==> src/rtl/min_max_finder_param_if.sv <==
// Bus bundle for the min/max finder: array write port,
// search start, and the search results with state flags.
interface min_max_finder_param_if #(
    parameter int DATA_W = 8,
    parameter int DEPTH  = 16
);
    localparam int AW = (DEPTH > 1) ? $clog2(DEPTH) : 1;

    logic              Start;
    logic              Wr_En;
    logic [AW-1:0]     Wr_Addr;
    logic [DATA_W-1:0] Wr_Data;
    logic [DATA_W-1:0] Max;
    logic [DATA_W-1:0] Min;
    logic [AW-1:0]     Max_Idx;
    logic [AW-1:0]     Min_Idx;
    logic              Busy;
    logic              Done;
    logic              Qd;
    logic              Qc;
    logic              Ql;
    logic              Qi;

    modport master (
        output Start, Wr_En, Wr_Addr, Wr_Data,
        input  Max, Min, Max_Idx, Min_Idx,
        input  Busy, Done, Qd, Qc, Ql, Qi
    );

    modport slave (
        input  Start, Wr_En, Wr_Addr, Wr_Data,
        output Max, Min, Max_Idx, Min_Idx,
        output Busy, Done, Qd, Qc, Ql, Qi
    );
endinterface

==> src/rtl/min_max_finder_param.sv <==
// Sequential min/max search over a small register array,
// one element per cycle, two comparators, ties keep lowest index.
module min_max_finder_param #(
    parameter int DATA_W      = 8,
    parameter int DEPTH       = 16,
    parameter int SIGNED_MODE = 0
) (
    input logic                   Clk,
    input logic                   Reset,
    min_max_finder_param_if.slave bus
);
    localparam int AW = (DEPTH > 1) ? $clog2(DEPTH) : 1;
    localparam logic [AW-1:0] LAST = AW'(DEPTH - 1);
    localparam logic [AW:0]   LIM  = (AW + 1)'(DEPTH);

    typedef enum logic [3:0] {
        INI  = 4'b0001,
        LOAD = 4'b0010,
        COMP = 4'b0100,
        DONE = 4'b1000
    } state_t;

    state_t            state;
    logic [AW-1:0]     idx;
    logic [DATA_W-1:0] max_q;
    logic [DATA_W-1:0] min_q;
    logic [AW-1:0]     max_idx_q;
    logic [AW-1:0]     min_idx_q;
    logic              busy_q;
    logic              done_q;
    logic [DATA_W-1:0] mem [DEPTH];
    logic [DATA_W-1:0] cur;

    function automatic logic gt(
        input logic [DATA_W-1:0] a,
        input logic [DATA_W-1:0] b
    );
        if (SIGNED_MODE != 0)
            gt = $signed(a) > $signed(b);
        else
            gt = a > b;
    endfunction

    assign cur = mem[idx];

    // Array writes: only while idle and only for in-range addresses.
    always_ff @(posedge Clk) begin
        if (state == INI && bus.Wr_En && {1'b0, bus.Wr_Addr} < LIM)
            mem[bus.Wr_Addr] <= bus.Wr_Data;
    end

    // Search FSM with registered results and status flags.
    always_ff @(posedge Clk or posedge Reset) begin
        if (Reset) begin
            state     <= INI;
            idx       <= '0;
            max_q     <= '0;
            min_q     <= '0;
            max_idx_q <= '0;
            min_idx_q <= '0;
            busy_q    <= 1'b0;
            done_q    <= 1'b0;
        end else begin
            unique case (1'b1)
                state[0]: begin
                    idx    <= '0;
                    done_q <= 1'b0;
                    if (bus.Start) begin
                        state  <= LOAD;
                        busy_q <= 1'b1;
                    end
                end
                state[1]: begin
                    max_q     <= mem[0];
                    min_q     <= mem[0];
                    max_idx_q <= '0;
                    min_idx_q <= '0;
                    idx       <= AW'(1);
                    if (DEPTH == 1) begin
                        state  <= DONE;
                        busy_q <= 1'b0;
                        done_q <= 1'b1;
                    end else begin
                        state <= COMP;
                    end
                end
                state[2]: begin
                    if (gt(cur, max_q)) begin
                        max_q     <= cur;
                        max_idx_q <= idx;
                    end
                    if (gt(min_q, cur)) begin
                        min_q     <= cur;
                        min_idx_q <= idx;
                    end
                    if (idx == LAST) begin
                        state  <= DONE;
                        busy_q <= 1'b0;
                        done_q <= 1'b1;
                    end else begin
                        idx <= idx + AW'(1);
                    end
                end
                state[3]: begin
                    done_q <= 1'b0;
                    state  <= INI;
                end
                default: begin
                    state  <= INI;
                    busy_q <= 1'b0;
                    done_q <= 1'b0;
                end
            endcase
        end
    end

    assign bus.Max     = max_q;
    assign bus.Min     = min_q;
    assign bus.Max_Idx = max_idx_q;
    assign bus.Min_Idx = min_idx_q;
    assign bus.Busy    = busy_q;
    assign bus.Done    = done_q;
    assign bus.Qi      = state[0];
    assign bus.Ql      = state[1];
    assign bus.Qc      = state[2];
    assign bus.Qd      = state[3];
endmodule

==> src/flat_wrapper.sv <==
// flat-port wrapper written by rule: the top's interface ports become plain ports
module min_max_finder_param_flat 
#(
    parameter int DATA_W      = 8,
    parameter int DEPTH       = 16,
    parameter int SIGNED_MODE = 0
)
  (Clk, Reset, bus_Start, bus_Wr_En, bus_Wr_Addr, bus_Wr_Data, bus_Max, bus_Min, bus_Max_Idx, bus_Min_Idx, bus_Busy, bus_Done, bus_Qd, bus_Qc, bus_Ql, bus_Qi);
  min_max_finder_param_if #(.DATA_W(DATA_W), .DEPTH(DEPTH)) bus_i ();
  input logic Clk;
  input logic Reset;
  input wire logic [$bits(bus_i.Start)-1:0] bus_Start;
  input wire logic [$bits(bus_i.Wr_En)-1:0] bus_Wr_En;
  input wire logic [$bits(bus_i.Wr_Addr)-1:0] bus_Wr_Addr;
  input wire logic [$bits(bus_i.Wr_Data)-1:0] bus_Wr_Data;
  output wire logic [$bits(bus_i.Max)-1:0] bus_Max;
  output wire logic [$bits(bus_i.Min)-1:0] bus_Min;
  output wire logic [$bits(bus_i.Max_Idx)-1:0] bus_Max_Idx;
  output wire logic [$bits(bus_i.Min_Idx)-1:0] bus_Min_Idx;
  output wire logic [$bits(bus_i.Busy)-1:0] bus_Busy;
  output wire logic [$bits(bus_i.Done)-1:0] bus_Done;
  output wire logic [$bits(bus_i.Qd)-1:0] bus_Qd;
  output wire logic [$bits(bus_i.Qc)-1:0] bus_Qc;
  output wire logic [$bits(bus_i.Ql)-1:0] bus_Ql;
  output wire logic [$bits(bus_i.Qi)-1:0] bus_Qi;
  assign bus_i.Start = bus_Start;
  assign bus_i.Wr_En = bus_Wr_En;
  assign bus_i.Wr_Addr = bus_Wr_Addr;
  assign bus_i.Wr_Data = bus_Wr_Data;
  assign bus_Max = bus_i.Max;
  assign bus_Min = bus_i.Min;
  assign bus_Max_Idx = bus_i.Max_Idx;
  assign bus_Min_Idx = bus_i.Min_Idx;
  assign bus_Busy = bus_i.Busy;
  assign bus_Done = bus_i.Done;
  assign bus_Qd = bus_i.Qd;
  assign bus_Qc = bus_i.Qc;
  assign bus_Ql = bus_i.Ql;
  assign bus_Qi = bus_i.Qi;
  min_max_finder_param #(.DATA_W(DATA_W), .DEPTH(DEPTH), .SIGNED_MODE(SIGNED_MODE)) u_core (.Clk(Clk), .Reset(Reset), .bus(bus_i));
endmodule
==> config.mk <==
export PLATFORM = asap7
export DESIGN_NAME = min_max_finder_param_flat
export DESIGN_NICKNAME = d
export VERILOG_FILES = /design/src/rtl/min_max_finder_param_if.sv /design/src/rtl/min_max_finder_param.sv /design/src/flat_wrapper.sv
export SDC_FILE = /design/constraint.sdc
export NUM_CORES = 1
export LEC_CHECK = 0
export BUFFER_PORTS_ARGS = -buffer_cell BUFx2_ASAP7_75t_R
export CAP_MARGIN = 15
export CORE_UTILIZATION = 50
export CORNER = TC
export CTS_CLUSTER_DIAMETER = 10
export DETAILED_ROUTE_END_ITERATION = 12
export GPL_ROUTABILITY_DRIVEN = 0
export PLACE_DENSITY = 0.76
export SETUP_SLACK_MARGIN = 40.0
export SYNTH_ARGS = -nofsm -noshare
export SYNTH_HDL_FRONTEND = slang
export SYNTH_SLANG_ARGS = --single-unit
==> constraint.sdc <==
# times in ps, capacitances in fF
create_clock -name Clk -period 650 [get_ports Clk]
set_input_delay 130 -clock Clk [delete_from_list [all_inputs] [get_ports Clk]]
set_output_delay 130 -clock Clk [all_outputs]
set_load 10 [all_outputs]
== Word level (Yosys, flattened, before mapping) ==
Memories as Yosys holds them, arrays and structs flattened.
Index checks and enable logic that the tools add are counted.
Widths: inputs -> output; s select.
Word-level totals
  register bits: 34
  RAM bits: 128
  input bits: 16
  output and inout port bits: 30
  word-level logic and storage cells: 52
  memories: 1
Operators by class
  add/subtract/negate cells: 1
  magnitude comparators: 2
  eq/ne operators: 7
  multiplexer cells: 20
  bitwise logic cells: 2
  reduce and logical (&&, ||, !) cells: 10
Memories
  u_core.mem: words 16, bits a word 8, read ports 2, clocked after Yosys merged registers in 0, wr ports 1, line min_max_finder_param.sv:31  | logic [DATA_W-1:0] mem [DEPTH];
Operators with widths (number)
  $pmux 8 s2: 2
  $pmux 4 s3: 2
  $mux 4: 5
  $gt 8x8->1: 2
  $mux 8: 2
  $pmux 4 s2: 2
  $ne 2x2->1 const B: 5
  $reduce_and 2->1: 5
  $mux 1: 5
  $add 4x1->4 const B: 1
  $eq 4x1->1 const B: 1
  $eq 4x4->1 const B: 1
  $pmux 1 s3: 1
  $reduce_and 3->1: 1
  $reduce_bool 3->1: 1
  $not 1->1: 2
  $pmux 1 s2: 1
  $reduce_bool 2->1: 1
  $reduce_or 2->1: 1
  $logic_and 1x1->1: 1

== Logic depth before layout (Yosys ltp) ==
  depth after elaboration: 4
  depth in mapped cells: 14
  depth with buffers taken out: 10

== Worst setup path before layout ==
No wires, ideal clock.
  path type: reg2reg
  start point: register u_core.idx[0]
  end point: register u_core.min_q[2], in the netlist u_core.bus.Min[2]
  setup time: 27.7 ps
  arrival time: 452.8 ps
  data required time: 622.3 ps
  slack: 169.6 ps
  cell stages (with the launch flop): 15
  buffers on the path: 4
  clock period less this slack: 480.4 ps
  path through: DFFASRHQNx1 BUFx6f BUFx12f AND2x2 AO21x1 AO222x2 OAI22x1 NOR2x2 OR3x1 OR4x1 OA211x2 BUFx6f OA31x2 BUFx6f OAI22x1
On the way
  cells in the longest elaborated chain, start to end: 4
  elaborated cells between the ends (all ways): 6
  classes of those cells: 1 x order compare; 1 x eq/ne; 2 x mux; 1 x reduce/logical; 1 x memory
Ends and longest elaborated chain
  start, declared: line min_max_finder_param.sv:24  | logic [AW-1:0] idx;
  start signal, assigned: line min_max_finder_param.sv:101  | idx <= idx + AW'(1);
  $mem_v2 16x8 (*)
  $gt 8x8->1: line min_max_finder_param.sv:41  | gt = a > b;
  $ne 2x2->1 (no source line)
  $reduce_and 2->1 (no source line)
  end signal, assigned: line min_max_finder_param.sv:75  | min_q <= mem[0];
  end signal, assigned: line min_max_finder_param.sv:93  | min_q <= cur;
  end, declared: line min_max_finder_param.sv:26  | logic [DATA_W-1:0] min_q;
Mark *: on every way between the ends. The rest lies on a longest branch, timed or not. The select of a mux whose other input is x is not followed.
A chain may end at the register's enable or synchronous reset.

== Worst setup path after layout ==
  start point: register u_core.idx[0]
  end point: register u_core.min_idx_q[1], in the netlist u_core.bus.Min_Idx[1]
On the way
  cells in the longest elaborated chain, start to end: 4
Ends and longest elaborated chain
  $mem_v2 16x8
  $gt 8x8->1: line min_max_finder_param.sv:41
  $ne 2x2->1 (no source line)
  $reduce_and 2->1 (no source line)
  end signal, assigned: line min_max_finder_param.sv:94  | min_idx_q <= idx;
  end, declared: line min_max_finder_param.sv:28  | logic [AW-1:0] min_idx_q;
Every way passes these cells.

==> reports/results.txt <==
The cell area power density works out to 12700 mW/mm2. After floorplanning, the core was sized to cover 239 um2. Setup slack closes at 80.8 ps. The run gives 2390 um as the routed wire length. The y dimension of the die works out to 17.5 um. Relative to the synthesized area, the layout overhead comes to 7.51%. Setup repair after global routing left no endpoint under its margin.

The number of buffers added on ports is 45. Synthesis inferred 162 register bits. The detail-routed via count per cell is 7.59, and the post-CTS clock slew at the launch and capture registers of the worst setup and hold paths is 17 ps. Startpoint type of the worst setup path: a flip-flop. The slowest stage of the critical path belongs to the cell DFFASRHQNx1_ASAP7_75t_R.

CTS placed an instance of BUFx4_ASAP7_75t_R at the clock tree root. In the final routing, the length of wire on M2 measures 977 um. The worst path buffer plus inverter count works out to 1. The number of different library cells used by synthesis comes to 41. Number of pins exceeding their max-slew limit in the final report: 0. Share of cells above drive strength 1: 0.267.

Family with the most delay on the worst path: simple AND/OR/NAND/NOR gates. The worst setup path is captured at a flip-flop. The number of gates resized after CTS was 0. The clock latency at the later pin of the worst-skew pair is 86 ps, and the post-route DRC violation count is 0. The routed length per instance was 2.20 um. The min-delay analysis places its worst path in the category reg -> reg.

Post-CTS timing repair inserted 0 buffers for setup. TritonCTS built the clock tree. The relative max-transition margin is 0.399. By area the synthesized netlist is led by DFFHQNx1_ASAP7_75t_R 31%, AO21x1_ASAP7_75t_R 12%, DFFASRHQNx1_ASAP7_75t_R 11%, NOR2x1_ASAP7_75t_R 8.5%, NAND2x1_ASAP7_75t_R 4.9%. Walking the worst path, the cells encountered are BUFx3 > AND2x2 > AO21x1 > AO222x2 > OAI22x1 > NOR2x2 > OR3x1 > OR4x1 > OA211x2 > NOR3x2 > AO21x2. STA puts the critical path data required time at 715 ps. In this run the worst path has a maximum fanout of 65. In the detailed route, the total length drawn on M4 is 243 um.

Summing every instance area after synthesis gives 121 um2. Data arrives at the worst endpoint at 634 ps. The clock arrives with 6.57 ps of skew. The logs give 1620 um for the post-detailed-placement half-perimeter wirelength and 1 for the count of yosys warnings during synthesis. The die covers 307 um2. For this design, the sink count on the clock tree is 162. The initial core utilization is 0.506.

Shortest clock period the worst path allows after layout: 569 ps. Max-cap violations in this run came to 0. Count of mapped cells out of synthesis: 918.

The tools report the core utilization of the finished layout as 0.544. The tools report the hold violation total from the final report as 0. The period utilization is 0.876, and the number of design-rule violations left by the first detailed-router iteration is 155.

The tools report the fraction of the yosys area taken by sequential cells as 0.416. In this run the mean area of a mapped cell was 0.131 um2. In the synthesized netlist the dominant register cell turns out to be DFFHQNx1_ASAP7_75t_R. The maximum clock frequency is 1760 MHz.

The cell leakage power is 108 nW. The critical path start-end classification is reg -> reg. The overall global routing resource usage was 0.0952. The post-place setup slack is 96.3 ps, and the detailed-routing iteration count for the pre-antenna-repair pass is 4. The longest clock path from root to sink contains 2 buffers.

In this run the horizontal extent of the chip is 17.5 um. The cell row count was 57; the number of ports placed on the die boundary was 46. The repair_antennas step left the layout with diodes totalling 0.

After routing, the total negative slack on setup checks comes to 0 ps. For the clock buffer count from CTS, the log shows 17. Summing over every cut layer, the via total after detailed routing is 8223. The tools report the remaining number of nets flagged by the antenna check after routing as 0. The net count of the finished layout was 973. The share of synthesized flip-flops with an asynchronous set or reset was 0.210; the slew of the pin with the lowest slew margin was 192 ps.

The largest total area in the synthesized netlist belongs to DFFHQNx1_ASAP7_75t_R. The first global-routing pass estimated 3740 um of wire. Setup violations remaining at the end of the flow were counted as 0. VDD sags by at most 0.00621 V.

The H-tree depth was 4. The flow ran to the end, and the final reports show no timing, DRC or antenna violations. The number of global-route vias before repair came out at 7177.

Share of Yosys cell area claimed by the top area cell type: 0.309. Entering global routing, the biggest net connects 66 pins. Total grt overflow: 0.

The total length of routed M3 wires is 1140 um. The biggest cell delay along the critical path is 65 ps. The commonest cells after synthesis are 172 x AO21x1_ASAP7_75t_R, 128 x DFFHQNx1_ASAP7_75t_R, 117 x NOR2x1_ASAP7_75t_R. The most repeated cell in the gate-level netlist after synthesis was AO21x1_ASAP7_75t_R.

The hold buffer count at cts is 0.
==> final timing paths <==
check / start / end / slack [ps] / depth (start not counted)
max: u_core.idx[0]$_DFFE_PP0P_ / u_core.bus.Min_Idx[1]$_DFFE_PP0P_ / 81 / 11
max reg2reg: u_core.idx[0]$_DFFE_PP0P_ / u_core.bus.Min_Idx[1]$_DFFE_PP0P_ / 81 / 11
min reg2reg: u_core.bus.Busy$_DFFE_PP0P_ / u_core.bus.Busy$_DFFE_PP0P_ / 57 / 1
min: u_core.bus.Busy$_DFFE_PP0P_ / u_core.bus.Busy$_DFFE_PP0P_ / 57 / 1
max in group asynchronous: Reset / u_core.state[0]$_DFF_PP1_ / 450 / 3
min in group asynchronous: Reset / u_core.bus.Max[7]$_DFFE_PP0P_ / 87 / 2
==> kinds of logic (layout without fill, tap and decap cells) <==
kind of cell | Yosys count | in the layout | synth area share
other | 1 | 34 | 0.000362
AO/OA/AOI/OAI | 307 | 307 | 0.268
flip-flops | 162 | 162 | 0.416
buffers and inverters | 125 | 144 | 0.0664
AND/OR/NAND/NOR | 313 | 313 | 0.236
XOR/XNOR | 8 | 8 | 0.0106
adder cells (fa/ha/maj) | 2 | 2 | 0.00217
==> cells in the final DEF, fill, tap and decap left out, drive strengths merged, types with 2 or more instances in the layout <==
cell         n
AND2        59
AND3        18
AND4         5
AO21       174
AO211        4
AO22         8
AO221        2
AO222        3
AOI21        3
AOI22        7
BUF         76
CKINVDC      2
DFFASRHQN   34
DFFHQN     128
INV         66
MAJ          2
NAND2       67
NAND3        4
NOR2       118
NOR3         4
OA21        47
OA211       24
OA31         7
OAI21        7
OAI22       18
OR2         12
OR3         21
OR4          3
TIEHI       34
XNOR2        8
==> routing by layer <==
layer  track usage  vias to the layer above  share of wire
M7               0                        -              0
M6               0                        0         0.0017
M5          0.0133                        2         0.0096
M4          0.0276                       37           0.10
M3           0.184                      462           0.48
M2           0.240                     4576           0.41
M1               -                     3146              -
==> worst register-to-register path, stage by stage (launching register included) <==
cell	delay, ps
DFFASRHQNx1_ASAP7_75t_R	65
BUFx3_ASAP7_75t_R	62
AND2x2_ASAP7_75t_R	76
AO21x1_ASAP7_75t_R	23
AO222x2_ASAP7_75t_R	44
OAI22x1_ASAP7_75t_R	42
NOR2x2_ASAP7_75t_R	25
OR3x1_ASAP7_75t_R	32
OR4x1_ASAP7_75t_R	48
OA211x2_ASAP7_75t_R	53
NOR3x2_ASAP7_75t_R	43
AO21x2_ASAP7_75t_R	36
==> metrics by stage <==
stage / std cells / power [mW] / hold slack [ps] / instance area [um2]
detailed placement: 1052 / 1.39 / 58.5 / 124
global route: 1084 / 1.69 / 59.2 / 130
floorplan: 951 / 1.32 / 56.2 / 122
finish: 1084 / 1.64 / 57.2 / 130
CTS: 1084 / 1.65 / 58.0 / 130
global placement: 1052 / 1.38 / 58.0 / 124
==> power by group <==
part | internal, mW | switching [mW]
registers | 0.452 | 0.0806
logic | 0.368 | 0.479
clock network | 0.146 | 0.118
==> registers in the layout, summed over array words and instances, names as in the netlist <==
| register | flops |
|---|---|
| u_core.bus.Min | 8 |
| u_core.bus.Max | 8 |
| u_core.bus.Busy | 1 |
| u_core.bus.Max_Idx | 4 |
| u_core.bus.Done | 1 |
| u_core.idx | 4 |
| u_core.state | 4 |
| u_core.mem | 128 |
| u_core.bus.Min_Idx | 4 |
==> layout make-up <==
| class | count | area [um2] |
|---|---|---|
| fillers | 1189 | 109 |
| well taps | 114 | 3.32 |
| flip-flops and latches | 162 | 50.2 |
| clock inverters | 8 | 1.20 |
| multi-input cells | 630 | 62.4 |
| clock buffers | 24 | 4.46 |
| repair buffers | 52 | 4.01 |
| inverters | 60 | 2.65 |
| tie cells | 34 | 1.49 |
Note: power is estimated with default switching activity, not from simulation.
